$ cat config.mk
export PLATFORM = ihp-sg13g2
export DESIGN_NAME = image_frame_writer_flat
export DESIGN_NICKNAME = d
export VERILOG_FILES = /design/src/rtl/image_frame_writer_pkg.sv /design/src/rtl/image_frame_writer_if.sv /design/src/rtl/image_frame_writer_rgb565_byte_packer.sv /design/src/rtl/image_frame_writer.sv /design/src/flat_wrapper.sv
export SDC_FILE = /design/constraint.sdc
export NUM_CORES = 1
export LEC_CHECK = 0
export BUFFER_PORTS_ARGS = -buffer_cell sg13g2_buf_2
export CELL_PAD_IN_SITES_DETAIL_PLACEMENT = 0
export CELL_PAD_IN_SITES_GLOBAL_PLACEMENT = 1
export CORE_MARGIN = 22
export CORE_UTILIZATION = 46
export DETAILED_ROUTE_END_ITERATION = 6
export GPL_TIMING_DRIVEN = 0
export PLACE_DENSITY = 0.9
export SLEW_MARGIN = 0
export SYNTH_ARGS = -nofsm -noshare
export SYNTH_HDL_FRONTEND = slang
export SYNTH_SLANG_ARGS = --single-unit
$ cat constraint.sdc
create_clock -name clk -period 1.7 [get_ports clk]
set_input_delay 0.085 -clock clk [delete_from_list [all_inputs] [get_ports clk]]
set_output_delay 0.085 -clock clk [all_outputs]
set_load 0.02 [all_outputs]
$ cat src/rtl/image_frame_writer_pkg.sv
// ---------------------------------------------------------------------------
// image_frame_writer_pkg
// Shared definitions for the image frame writer:
//   - state_t       : capture FSM state encoding
//   - DEFAULT_NUM_PIXELS : default number of pixels per frame
//   - RGB565 field positions (R 15:11, G 10:5, B 4:0)
//   - pack_bytes / rgb565_pack helpers used to build 16-bit pixels
// ---------------------------------------------------------------------------
package image_frame_writer_pkg;

    typedef enum logic [1:0] {
        ST_IDLE    = 2'd0,
        ST_HI_BYTE = 2'd1,
        ST_LO_BYTE = 2'd2,
        ST_DONE    = 2'd3
    } state_t;

    localparam int DEFAULT_NUM_PIXELS = 256;

    localparam int R_MSB = 15;
    localparam int R_LSB = 11;
    localparam int G_MSB = 10;
    localparam int G_LSB = 5;
    localparam int B_MSB = 4;
    localparam int B_LSB = 0;

    // The byte stream is high byte first, so the first byte lands on top.
    function automatic logic [15:0] pack_bytes(input logic [7:0] hi, input logic [7:0] lo);
        return {hi, lo};
    endfunction

    function automatic logic [15:0] rgb565_pack(input logic [4:0] r,
                                                input logic [5:0] g,
                                                input logic [4:0] b);
        logic [15:0] p;
        p = '0;
        p[R_MSB:R_LSB] = r;
        p[G_MSB:G_LSB] = g;
        p[B_MSB:B_LSB] = b;
        return p;
    endfunction

endpackage

$ cat src/rtl/image_frame_writer_if.sv
// ---------------------------------------------------------------------------
// image_frame_writer_if
// Bundles the control, byte-stream and memory-write signals of the frame
// writer.
//   start, abort          : frame control from the environment
//   byte_valid, byte_data : RGB565 byte stream in, high byte first
//   byte_ready            : writer accepts a byte this cycle
//   wr_en, wr_addr, wr_data : one-cycle write port to the image memory
//   busy, frame_done      : frame status
// Modports:
//   master : the frame writer itself
//   slave  : the environment (byte source, controller, image memory)
// ---------------------------------------------------------------------------
interface image_frame_writer_if #(
    parameter int ADDR_W = 16
);
    logic              start;
    logic              abort;
    logic              byte_valid;
    logic [7:0]        byte_data;
    logic              byte_ready;
    logic              wr_en;
    logic [ADDR_W-1:0] wr_addr;
    logic [15:0]       wr_data;
    logic              busy;
    logic              frame_done;

    modport master (
        input  start, abort, byte_valid, byte_data,
        output byte_ready, wr_en, wr_addr, wr_data, busy, frame_done
    );

    modport slave (
        output start, abort, byte_valid, byte_data,
        input  byte_ready, wr_en, wr_addr, wr_data, busy, frame_done
    );
endinterface

$ cat src/rtl/image_frame_writer_rgb565_byte_packer.sv
// ---------------------------------------------------------------------------
// rgb565_byte_packer
// Assembles two stream bytes into one RGB565 pixel and raises a one-cycle
// pixel-valid strobe the cycle after the low byte arrives.
// Ports:
//   clk, rst_n   : clock, synchronous active-low reset
//   clear        : drops any half-assembled pixel and suppresses the strobe
//   hi_load      : capture byte_data as the high byte
//   lo_load      : combine held high byte with byte_data into a pixel
//   byte_data    : incoming stream byte
//   pixel        : assembled RGB565 pixel
//   pixel_valid  : high for one cycle when pixel holds a fresh value
// ---------------------------------------------------------------------------
module rgb565_byte_packer
    import image_frame_writer_pkg::*;
(
    input  logic        clk,
    input  logic        rst_n,
    input  logic        clear,
    input  logic        hi_load,
    input  logic        lo_load,
    input  logic [7:0]  byte_data,
    output logic [15:0] pixel,
    output logic        pixel_valid
);

    logic [7:0] hi_byte;

    // The strobe is re-evaluated every cycle so it can never stretch, and a
    // clear wipes the held high byte so a half pixel never leaks into the
    // next frame.
    always_ff @(posedge clk) begin
        if (!rst_n) begin
            hi_byte     <= '0;
            pixel       <= '0;
            pixel_valid <= 1'b0;
        end else begin
            pixel_valid <= lo_load && !clear;
            if (clear) begin
                hi_byte <= '0;
            end else if (hi_load) begin
                hi_byte <= byte_data;
            end
            if (lo_load && !clear) begin
                pixel <= pack_bytes(hi_byte, byte_data);
            end
        end
    end

endmodule

$ cat src/rtl/image_frame_writer.sv
// ---------------------------------------------------------------------------
// image_frame_writer
// Captures one frame of NUM_PIXELS RGB565 pixels from a byte stream (high
// byte first) and writes them to an image memory at addresses
// 0..NUM_PIXELS-1, one write per pixel.
// Ports:
//   clk   : sole clock
//   rst_n : synchronous active-low reset
//   bus   : image_frame_writer_if.master (start/abort control, byte stream,
//           memory write port, busy/frame_done status)
// Parameters:
//   NUM_PIXELS : pixels per frame (2..65536)
//   ADDR_W     : pixel address width
// ---------------------------------------------------------------------------
module image_frame_writer
    import image_frame_writer_pkg::*;
#(
    parameter int NUM_PIXELS = DEFAULT_NUM_PIXELS,
    parameter int ADDR_W     = 16
) (
    input  logic                 clk,
    input  logic                 rst_n,
    image_frame_writer_if.master bus
);

    // The counter carries one extra bit so a full 2^ADDR_W frame does not
    // wrap before the last-pixel comparison.
    localparam logic [ADDR_W:0] LAST_IDX = (ADDR_W+1)'(NUM_PIXELS - 1);

    state_t            state;
    state_t            state_next;
    logic [ADDR_W:0]   pix_cnt;
    logic [ADDR_W-1:0] addr_q;
    logic              byte_ready;
    logic              busy;
    logic              frame_done;
    logic              xfer;
    logic              hi_take;
    logic              lo_take;
    logic              start_take;
    logic [15:0]       pixel;
    logic              pixel_valid;

    // Abort always wins, so no byte is consumed and no start is honoured in
    // a cycle where abort is high.
    assign xfer       = bus.byte_valid && byte_ready;
    assign hi_take    = (state == ST_HI_BYTE) && xfer && !bus.abort;
    assign lo_take    = (state == ST_LO_BYTE) && xfer && !bus.abort;
    assign start_take = (state == ST_IDLE) && bus.start && !bus.abort;

    // State register.
    always_ff @(posedge clk) begin
        if (!rst_n) begin
            state <= ST_IDLE;
        end else begin
            state <= state_next;
        end
    end

    // Next-state and Moore outputs. frame_done is masked by abort so an
    // aborted DONE cycle does not report a completed frame.
    always_comb begin
        state_next = state;
        byte_ready = 1'b0;
        busy       = 1'b0;
        frame_done = 1'b0;
        case (state)
            ST_IDLE: begin
                if (start_take) begin
                    state_next = ST_HI_BYTE;
                end
            end
            ST_HI_BYTE: begin
                byte_ready = 1'b1;
                busy       = 1'b1;
                if (bus.abort) begin
                    state_next = ST_IDLE;
                end else if (xfer) begin
                    state_next = ST_LO_BYTE;
                end
            end
            ST_LO_BYTE: begin
                byte_ready = 1'b1;
                busy       = 1'b1;
                if (bus.abort) begin
                    state_next = ST_IDLE;
                end else if (xfer) begin
                    state_next = (pix_cnt == LAST_IDX) ? ST_DONE : ST_HI_BYTE;
                end
            end
            ST_DONE: begin
                busy       = 1'b1;
                frame_done = !bus.abort;
                state_next = ST_IDLE;
            end
            default: begin
                state_next = ST_IDLE;
            end
        endcase
    end

    // Pixel counter and write address. The address is captured before the
    // increment so it lines up with the pixel the packer emits next cycle.
    always_ff @(posedge clk) begin
        if (!rst_n) begin
            pix_cnt <= '0;
            addr_q  <= '0;
        end else if (start_take) begin
            pix_cnt <= '0;
        end else if (lo_take) begin
            addr_q  <= pix_cnt[ADDR_W-1:0];
            pix_cnt <= pix_cnt + (ADDR_W+1)'(1);
        end
    end

    rgb565_byte_packer u_packer (
        .clk         (clk),
        .rst_n       (rst_n),
        .clear       (bus.abort),
        .hi_load     (hi_take),
        .lo_load     (lo_take),
        .byte_data   (bus.byte_data),
        .pixel       (pixel),
        .pixel_valid (pixel_valid)
    );

    assign bus.byte_ready = byte_ready;
    assign bus.busy       = busy;
    assign bus.frame_done = frame_done;
    assign bus.wr_en      = pixel_valid;
    assign bus.wr_addr    = addr_q;
    assign bus.wr_data    = pixel;

endmodule

$ cat src/flat_wrapper.sv
// flat-port wrapper written by rule: the top's interface ports become plain ports
module image_frame_writer_flat import image_frame_writer_pkg::*;
#(
    parameter int NUM_PIXELS = DEFAULT_NUM_PIXELS,
    parameter int ADDR_W     = 16
)
  (clk, rst_n, bus_start, bus_abort, bus_byte_valid, bus_byte_data, bus_byte_ready, bus_wr_en, bus_wr_addr, bus_wr_data, bus_busy, bus_frame_done);
  image_frame_writer_if #(.ADDR_W(ADDR_W)) bus_i ();
  input  logic clk;
  input  logic rst_n;
  input wire logic [$bits(bus_i.start)-1:0] bus_start;
  input wire logic [$bits(bus_i.abort)-1:0] bus_abort;
  input wire logic [$bits(bus_i.byte_valid)-1:0] bus_byte_valid;
  input wire logic [$bits(bus_i.byte_data)-1:0] bus_byte_data;
  output wire logic [$bits(bus_i.byte_ready)-1:0] bus_byte_ready;
  output wire logic [$bits(bus_i.wr_en)-1:0] bus_wr_en;
  output wire logic [$bits(bus_i.wr_addr)-1:0] bus_wr_addr;
  output wire logic [$bits(bus_i.wr_data)-1:0] bus_wr_data;
  output wire logic [$bits(bus_i.busy)-1:0] bus_busy;
  output wire logic [$bits(bus_i.frame_done)-1:0] bus_frame_done;
  assign bus_i.start = bus_start;
  assign bus_i.abort = bus_abort;
  assign bus_i.byte_valid = bus_byte_valid;
  assign bus_i.byte_data = bus_byte_data;
  assign bus_byte_ready = bus_i.byte_ready;
  assign bus_wr_en = bus_i.wr_en;
  assign bus_wr_addr = bus_i.wr_addr;
  assign bus_wr_data = bus_i.wr_data;
  assign bus_busy = bus_i.busy;
  assign bus_frame_done = bus_i.frame_done;
  image_frame_writer #(.NUM_PIXELS(NUM_PIXELS), .ADDR_W(ADDR_W)) u_core (.clk(clk), .rst_n(rst_n), .bus(bus_i));
endmodule
Word level (Yosys, flattened, before mapping)
Index checks and enable logic that the tools add are counted.

Flip-flop bits (word level): 60. Input port bits: 13. Word-level logic and storage cells: 42.

$add $sub $neg: 1. Equality and inequality tests: 7. Muxes and demuxes: 10. Bitwise logic cells: 2. Reduce and logical (&&, ||, !) cells: 16.

Operators with widths (count): 17-bit by 1-bit adder with 17-bit output, second input constant (1); 17-bit by 8-bit == test with 1-bit output, second input constant (1); 2-bit two-way mux (6); 1-bit logical AND (8); 2-bit case mux with 4 select lines (1); 3-bit by 2-bit != test with 1-bit output, second input constant (2); 2-bit OR reduction (3); 2-bit == test, second input constant (2); 1-bit two-way mux (3); 3-bit AND reduction (1); 3-bit OR reduction (1); 2-bit by 1-bit == test with 1-bit output, second input constant (1); 2-bit zero test (1); 2-bit by 1-bit != test with 1-bit output, second input constant (1); 1-bit inverter (2); 2-bit AND reduction (1); 1-bit zero test (1).

Longest topological paths before layout
Gate-level depths: netlist of run 1.

Depth in word-level cells: 7. Mapped depth: 7.

Modules after synthesis
A second synthesis of run 1 with hierarchy kept.

Cell total of the unflattened synthesis: 304. Area, all modules: 5463.1 um^2.

By module, submodules not included: image_frame_writer (instances 1, cells an instance 196, area each 3244.1 um^2, sequential area each 1714.6 um^2); rgb565_byte_packer (instances 1, cells an instance 108, area each 2219.0 um^2, sequential area each 1224.7 um^2).

Worst setup path after synthesis of run 1
No wires, ideal clock.

Kind: register -> register. Start: register u_core.state[1]. End: register u_core.pix_cnt[13]. Setup time: 122 ps. Data arrival time: 943 ps. Setup slack: 636 ps. Stages on the path, launching flop included: 7. Period minus slack after synthesis: 1064 ps. Path through: dfrbpq_1 -> nor2b_1 -> buf_2 -> nand3_1 -> buf_4 -> nor4_2 -> mux2_1.

Cells in the longest elaborated chain, start to end: 6. Elaborated cells on any way between the ends: 11. Those cells by class: eq/ne (2); mux (1); reduce/logical (8).

RTL lines: from (decl) (line image_frame_writer.sv:30) `state_t state;`; from (signal assigned) (line image_frame_writer.sv:56) `state <= state_next;`; 2-bit == test or 2-bit by 1-bit == test with 1-bit output (tied branches) (line image_frame_writer.sv:48, image_frame_writer.sv:67); 2-bit OR reduction (no line); 1-bit two-way mux (line image_frame_writer.sv:67) `case (state)`; 1-bit logical AND (line image_frame_writer.sv:46) `assign xfer = bus.byte_valid && byte_ready;`; 1-bit logical AND (2 in series) (line image_frame_writer.sv:48) `assign lo_take = (state == ST_LO_BYTE) && xfer && !bus.abort;`; to (signal assigned) (line image_frame_writer.sv:112) `pix_cnt <= pix_cnt + (ADDR_W+1)'(1);`; to (decl) (line image_frame_writer.sv:32) `logic [ADDR_W:0] pix_cnt;`.

Several ways; a longest one is shown, not always the timed one. A chain may end at the register's enable or synchronous reset.

Worst setup path in the final report of run 1
Start: register u_core.state[1]. End: register u_core.pix_cnt[11].

Same word-level chain as after synthesis.

==> metrics, run 1 <==
Die Area=0.0226 mm^2; post-DR vias/cell=5.46; Syn Area/Cell=between 15 and 20 um^2; CTS max path bufs=2; Filler cells=592; wire per inst=22.9 um; Max rail drop VDD=between 4 and 5 mV; number of nets in the layout=465; unrepaired setup endpoints after global routing=no; crit-path cells=nor2b_1 -> buf_2 -> buf_1 -> nand3_1 -> buf_4 -> buf_1 -> nor3_1 -> mux2_1; final estimated routing congestion in global placement=0.478; DPL Wire Length=7970 um; crit path DAT=1.72 ns; detailed-route wire length=~10000 um; global-route wire length before repair=16200 um; number of well-tap cells placed=0; post-CTS resize count=0; leakage power figure=281 nW; data required time of the worst path=1.92 ns; via count of the first global-routing pass=2561; power density cells=463 mW/mm^2; largest fanout of any net on the critical path=8; number of endpoints with negative hold slack in the final report=0; endpoint type of the worst setup path=flop; Setup WS post-layout=0.197 ns; Layout Area Growth over Synthesis=30.4%; core footprint=between 0.01 and 0.015 mm^2; final worst clock skew=roughly 0.0080 ns; post-route minimum period=~1.5 ns; Critical Path Source Type=flop; global-route total usage across every layer=about 6.6%; Placed Cells incl. Taps=422; n_diodes=0; IO Pins=between 40 and 50; Detail Route Antenna Nets=0; max-cap viol count=0; most common cell type on the critical path=sg13g2_buf_1; outcome=complete, but fails checks; count of endpoints failing setup in the final report=0; Max Freq=665 MHz; violations in the final reports=max-fanout violations; class of the tightest hold or removal check=in2reg; H-tree depth=4; Gate Count Post-Synth=297; grt total ovfl=0; TritonCTS Buffers=17; I/O Buffers=47; Buf+Inv Stages, Crit Path=4; register area share after synthesis=56.4%; top cell type's share of synthesized area=56.4%; final-layout setup total negative slack=0 ns; library cell with the largest summed area after synthesis=sg13g2_dfrbpq_1; leading cell types by total area after synthesis=sg13g2_dfrbpq_1 56%, sg13g2_a21oi_1 6.4%, sg13g2_nand3_1 6.1%, sg13g2_nand2_1 5.6%, sg13g2_mux2_1 5.2%; clock sink total=60; fin crit share=88.4%; DR DRC count=0; Synth Cell Area=0.00521 mm^2; layout cell share with drive strength beyond 1=about 17%; clock tree from TritonCTS=built; non-filler instance count after layout=454; classification of the worst setup path=reg2reg; Slowest Stage Delay on Critical Path=0.27 ns; largest net degree at the start of global routing=17; final core utilization=62.8%; actual transition at the worst max-transition pin=0.568 ns; DR iter-0 viols=139; number of detailed-routing iterations run before antenna repair=4; via count=around 2500; Ys Warns=1; root buffer cell=sg13g2_buf_4; number of antenna violations at the first check in global routing=0; Clock transition at path regs=0.03 ns; Chip Height=between 150 and 200 um; worst slack, placed=0.197 ns; FF+latch count, synth=60; largest delay contributor family on the critical path=buffers and inverters; initial core utilization=48.1%; number of max-slew violations in the final report=0; headroom to the max-slew limit=77.3%; number of rows created at floorplan=27; Distinct cells, synth=29; master of the slowest instance on the critical path=sg13g2_dfrbpq_1; total power draw=3.14 mW; insertion delay of the later-clocked pin in the worst-skew pair=between 0.3 and 0.4 ns; max-fanout violation count=1; width of the die=150 um
-- synth_stat cells --
cell type and instances:
sg13g2_buf_1 11, sg13g2_nor4_1 4, sg13g2_nor2_1 19, sg13g2_nor4_2 2
sg13g2_buf_2 6, sg13g2_inv_2 1, sg13g2_a22oi_1 1, sg13g2_nand2_1 40
sg13g2_xor2_1 5, sg13g2_buf_4 1, sg13g2_nand3_1 35, sg13g2_mux2_1 15
sg13g2_a221oi_1 1, sg13g2_and4_1 2, sg13g2_buf_8 1, sg13g2_nor3_1 6
sg13g2_tiehi 1, sg13g2_and3_1 1, sg13g2_nand4_1 7, sg13g2_or3_1 2
sg13g2_nor2b_1 3, sg13g2_dfrbpq_1 60, sg13g2_a21oi_1 37, sg13g2_nor2b_2 1
sg13g2_and2_1 15, sg13g2_xnor2_1 2, sg13g2_nand2b_1 5, sg13g2_o21ai_1 7
sg13g2_inv_1 6
-- where the power goes --
group          total, mW  switching [mW]  internal (mW)
logic              0.110          0.0676         0.0420
clock network       1.12           0.405          0.715
registers           1.91         0.00189           1.91
total               3.14           0.475           2.67
-- state kept, by name, indices dropped and copies added (netlist names) --
register                     count
u_core.bus.wr_addr              16
u_core.pix_cnt                  17
u_core.state                     2
u_core.u_packer.hi_byte          8
u_core.u_packer.pixel           16
u_core.u_packer.pixel_valid      1
-- through the flow --
step	instance area [um^2]	hold slack, ns
floorplan	5640	0.172
global placement	6060	0.255
detailed placement	6200	0.258
CTS	6790	0.0220
global route	6790	0.0118
finish	6790	0.0340
-- kinds of logic (layout without fill, tap and decap cells) --
family          count (synthesis)  after routing  synth area share, %
compound gates                 46             46                 8.15
xor+xnor                        7              7                 1.95
buf+inv                        26            124                 4.08
flops                          60             60                 56.4
mux                            15             15                 5.22
other cells                     1             60                0.139
simple gates                  142            142                 24.0
-- layout by cell type, fill, tap and decap left out, types with 3 or more instances in the layout --
master,count
sg13g2_xor2_1,5
sg13g2_nor2b_1,3
sg13g2_nand2_1,40
sg13g2_mux2_1,15
sg13g2_tiehi,60
sg13g2_a21oi_1,37
sg13g2_nor3_1,6
sg13g2_dlygate4sd3_1,11
sg13g2_inv_1,10
sg13g2_buf_1,30
sg13g2_nand4_1,7
sg13g2_buf_2,53
sg13g2_and2_1,15
sg13g2_nand3_1,35
sg13g2_buf_8,17
sg13g2_nor2_1,19
sg13g2_o21ai_1,7
sg13g2_dfrbpq_1,60
sg13g2_nand2b_1,5
sg13g2_nor4_1,4
-- per-layer routing --
metal	global-route usage [%]	routed length, um	up-vias
Metal1	-	-	1326
Metal2	17.2	5620	1117
Metal3	9.94	4510	37
Metal4	0.292	250	0
Metal5	0	0	-
-- worst register-to-register path, stage delays in order, from the launching register on --
cell and delay, ns:
sg13g2_dfrbpq_1 0.27, sg13g2_nor2b_1 0.14, sg13g2_buf_2 0.09, sg13g2_buf_1 0.16
sg13g2_nand3_1 0.10, sg13g2_buf_4 0.10, sg13g2_buf_1 0.15, sg13g2_nor3_1 0.18
sg13g2_mux2_1 0.19
-- final timing paths --
check | from | end | slack [ns] | cells after the start
max | u_core.state[1] | u_core.pix_cnt[11] | 0.20 | 8
min reg2reg | u_core.u_packer.pixel[11] | u_core.u_packer.pixel[11] | 0.30 | 2
min | bus_byte_valid | u_core.state[0] | 0.03 | 3
max reg2reg | u_core.state[1] | u_core.pix_cnt[11] | 0.20 | 8
-- final cells by class --
type                       instances  area [um^2]  area share (%)
sequential                        60         2940            43.3
multi-input combinational        210         2050            30.2
timing repair buffer              77          744            10.9
tie                               60          435            6.41
clock buffer                      17          392            5.77
buffer                            19          172            2.54
inverter                           7         39.9           0.587
clock inverter                     4         21.8           0.320
-- timing repair --
item	in CTS	in global routing
hold buffers	11	0
endpoints found under the hold margin	10	0
setup buffers	0	0
(Power assumes the default switching activity.)
==> run 2: changes to the inputs <==
--- a/config.mk
+++ b/config.mk
@@ -9,10 +9,10 @@
 export CELL_PAD_IN_SITES_DETAIL_PLACEMENT = 0
 export CELL_PAD_IN_SITES_GLOBAL_PLACEMENT = 1
 export CORE_MARGIN = 22
-export CORE_UTILIZATION = 46
+export CORE_UTILIZATION = 40
 export DETAILED_ROUTE_END_ITERATION = 6
 export GPL_TIMING_DRIVEN = 0
-export PLACE_DENSITY = 0.9
+export PLACE_DENSITY = 0.81
 export SLEW_MARGIN = 0
 export SYNTH_ARGS = -nofsm -noshare
 export SYNTH_HDL_FRONTEND = slang
==> metrics, run 2 (same netlist as run 1, synthesis figures left out) <==
largest net degree at the start of global routing=17 (unchanged); Die Area=0.0250 mm^2 (was 0.0226 mm^2); area taken by flip-flops and latches=0.00294 mm^2 (unchanged); DPL Wire Length=8190 um (was 7970 um); largest delay contributor family on the critical path=buffers and inverters (unchanged); Detail Route Antenna Nets=0 (unchanged); max-cap viol count=0 (unchanged); most common cell type on the critical path=sg13g2_buf_1 (unchanged); classification of the worst setup path=reg2reg (unchanged); Max rail drop VDD=12.3 mV (was 4.49 mV); actual transition at the worst max-transition pin=0.534 ns (was 0.568 ns); number of nets in the layout=465 (unchanged); IO Pins=49 (unchanged); Slowest Stage Delay on Critical Path=0.27 ns (about the same); wire per inst=23.3 um (was 22.9 um); outcome=complete, but fails checks (unchanged); multi-input logic area=0.00205 mm^2 (unchanged); crit-path cells=nor2b_1 -> buf_2 -> buf_1 -> nand3_1 -> buf_4 -> buf_1 -> nor3_1 -> mux2_1 (unchanged); Max Freq=669 MHz (was 665 MHz); count of endpoints failing setup in the final report=0 (unchanged); top library cells by usage in the layout, fill and taps aside=60 x sg13g2_dfrbpq_1, 60 x sg13g2_tiehi, 53 x sg13g2_buf_2 (unchanged); via count of the first global-routing pass=2606 (was 2561); Layout Area Growth over Synthesis=30.4% (unchanged); number of rows created at floorplan=30 (was 27); reg2reg setup slack=0.20 ns (about the same); clock sink total=60 (unchanged); post-route design area=0.00679 mm^2 (unchanged); insertion delay of the later-clocked pin in the worst-skew pair=0.33 ns (about the same); I/O Buffers=47 (unchanged); Most flops, register=u_core.pix_cnt (unchanged); power density cells=461 mW/mm^2 (was 463 mW/mm^2); layout cell share with drive strength beyond 1=16.7% (unchanged); unrepaired setup endpoints after global routing=no (unchanged); violations in the final reports=max-fanout violations (unchanged); number of hold-repair buffers added at the cts stage=11 (unchanged); worst slack, placed=0.229 ns (was 0.197 ns); cell internal power dissipation=2.67 mW (about the same); Switching Fraction=14.9% (was 15.1%); H-tree depth=4 (unchanged); number of endpoints with negative hold slack in the final report=0 (unchanged); post-CTS resize count=0 (unchanged); Filler cells=742 (was 592); leakage power figure=411 nW (was 281 nW); root buffer cell=sg13g2_buf_4 (unchanged); P_sw=0.466 mW (was 0.475 mW); detailed-route wire length=10600 um (was 10400 um); endpoint type of the worst setup path=flop (unchanged); grt total ovfl=0 (unchanged); Buf+Inv Stages, Crit Path=4 (unchanged); width of the die=158 um (was 150 um); Clock power frac=35.4% (was 35.6%); crit path DAT=1.71 ns (was 1.72 ns); fin crit share=88.0% (was 88.4%); Seq pwr share=61.1% (was 60.9%); global-route wire length before repair=16400 um (was 16200 um); final-layout setup total negative slack=0 ns (unchanged); global-route total usage across every layer=6.01% (was 6.63%); number of setup buffers added after CTS=0 (unchanged); Clock transition at path regs=0.03 ns (about the same); share of total power in combinational logic=3.5% (about the same); post-DR vias/cell=5.39 (was 5.46); Post-Route Hold Slack=0.0506 ns (was 0.0340 ns); CTS max path bufs=2 (unchanged); master of the slowest instance on the critical path=sg13g2_dfrbpq_1 (unchanged); post-route minimum period=1.50 ns (about the same); max-fanout violation count=1 (unchanged); number of well-tap cells placed=0 (unchanged); via count=2448 (was 2480); clock tree from TritonCTS=built (unchanged); number of max-slew violations in the final report=0 (unchanged); class of the tightest hold or removal check=in2reg (unchanged); Cell Area, Placed=0.00620 mm^2 (unchanged); final estimated routing congestion in global placement=0.491 (was 0.478); data required time of the worst path=1.91 ns (was 1.92 ns); DR DRC count=0 (unchanged); initial core utilization=40.4% (was 48.1%); headroom to the max-slew limit=78.7% (was 77.3%); DR iter-0 viols=70 (was 139); final worst clock skew=0.00342 ns (was 0.00795 ns); Critical Path Source Type=flop (unchanged); Chip Height=158 um (was 150 um); core footprint=0.0129 mm^2 (was 0.0108 mm^2); n_diodes=0 (unchanged); number of antenna violations at the first check in global routing=0 (unchanged); number of detailed-routing iterations run before antenna repair=4 (unchanged); Setup WS post-layout=0.204 ns (was 0.197 ns); number of flip-flops under the largest register name=17 (unchanged); largest fanout of any net on the critical path=8 (unchanged); TritonCTS Buffers=17 (unchanged)
==> run 2: cell counts in the layout (fill, tap and decap cells not counted) <==
Identical to the previous run, type by type.
==> run 2: worst paths after layout <==
kind | cells past startpoint | from | endpoint
setup reg to reg | 8 | u_core.state[1] | u_core.pix_cnt[15]
hold / removal | 3 | bus_byte_valid | u_core.state[0]
setup / recovery | 8 | u_core.state[1] | u_core.pix_cnt[15]
hold reg to reg | 2 | u_core.u_packer.pixel[5] | u_core.u_packer.pixel[5]
==> run 2: worst reg2reg max path: stages (launching register included) <==
cell,delay [ns]
sg13g2_dfrbpq_1,0.27
sg13g2_nor2b_1,0.14
sg13g2_buf_2,0.10
sg13g2_buf_1,0.15
sg13g2_nand3_1,0.10
sg13g2_buf_4,0.10
sg13g2_buf_1,0.15
sg13g2_nor3_1,0.18
sg13g2_mux2_1,0.19
==> run 2: metal layers <==
metal	vias to the layer above	global-route usage (%)	wire, um
Metal1	1330	-	-
Metal2	1076	15.2	5720
Metal3	42	9.38	4550
Metal4	0	0.132	298
Metal5	-	0	0
==> run 2: area by class of cell <==
| class | instances | area share (%) |
|---|---|---|
| buffer | 19 | 2.54 |
| tie | 60 | 6.41 |
| clock buffer | 17 | 5.77 |
| clock inverter | 4 | 0.320 |
| timing repair buffer | 77 | 10.9 |
| sequential | 60 | 43.3 |
| multi-input combinational | 210 | 30.2 |
| inverter | 7 | 0.587 |
==> run 2: through the flow <==
step / cells / power, mW / util (%)
6_report: 454 / 3.14 / 52.7
5_1_grt: 454 / 3.22 / 52.7
3_3_place_gp: 403 / 2.02 / 47.0
3_5_place_dp: 422 / 2.03 / 48.1
4_1_cts: 454 / 3.15 / 52.7
2_1_floorplan: 356 / 1.99 / -
==> run 2: power by group through the flow <==
stage	registers [mW]	logic, mW	clock network (mW)
3_3_place_gp	1.93	0.0847	0
2_1_floorplan	1.93	0.0561	0
4_1_cts	1.91	0.108	1.13
3_5_place_dp	1.93	0.0935	0
5_1_grt	1.91	0.123	1.18
6_report	1.92	0.110	1.11
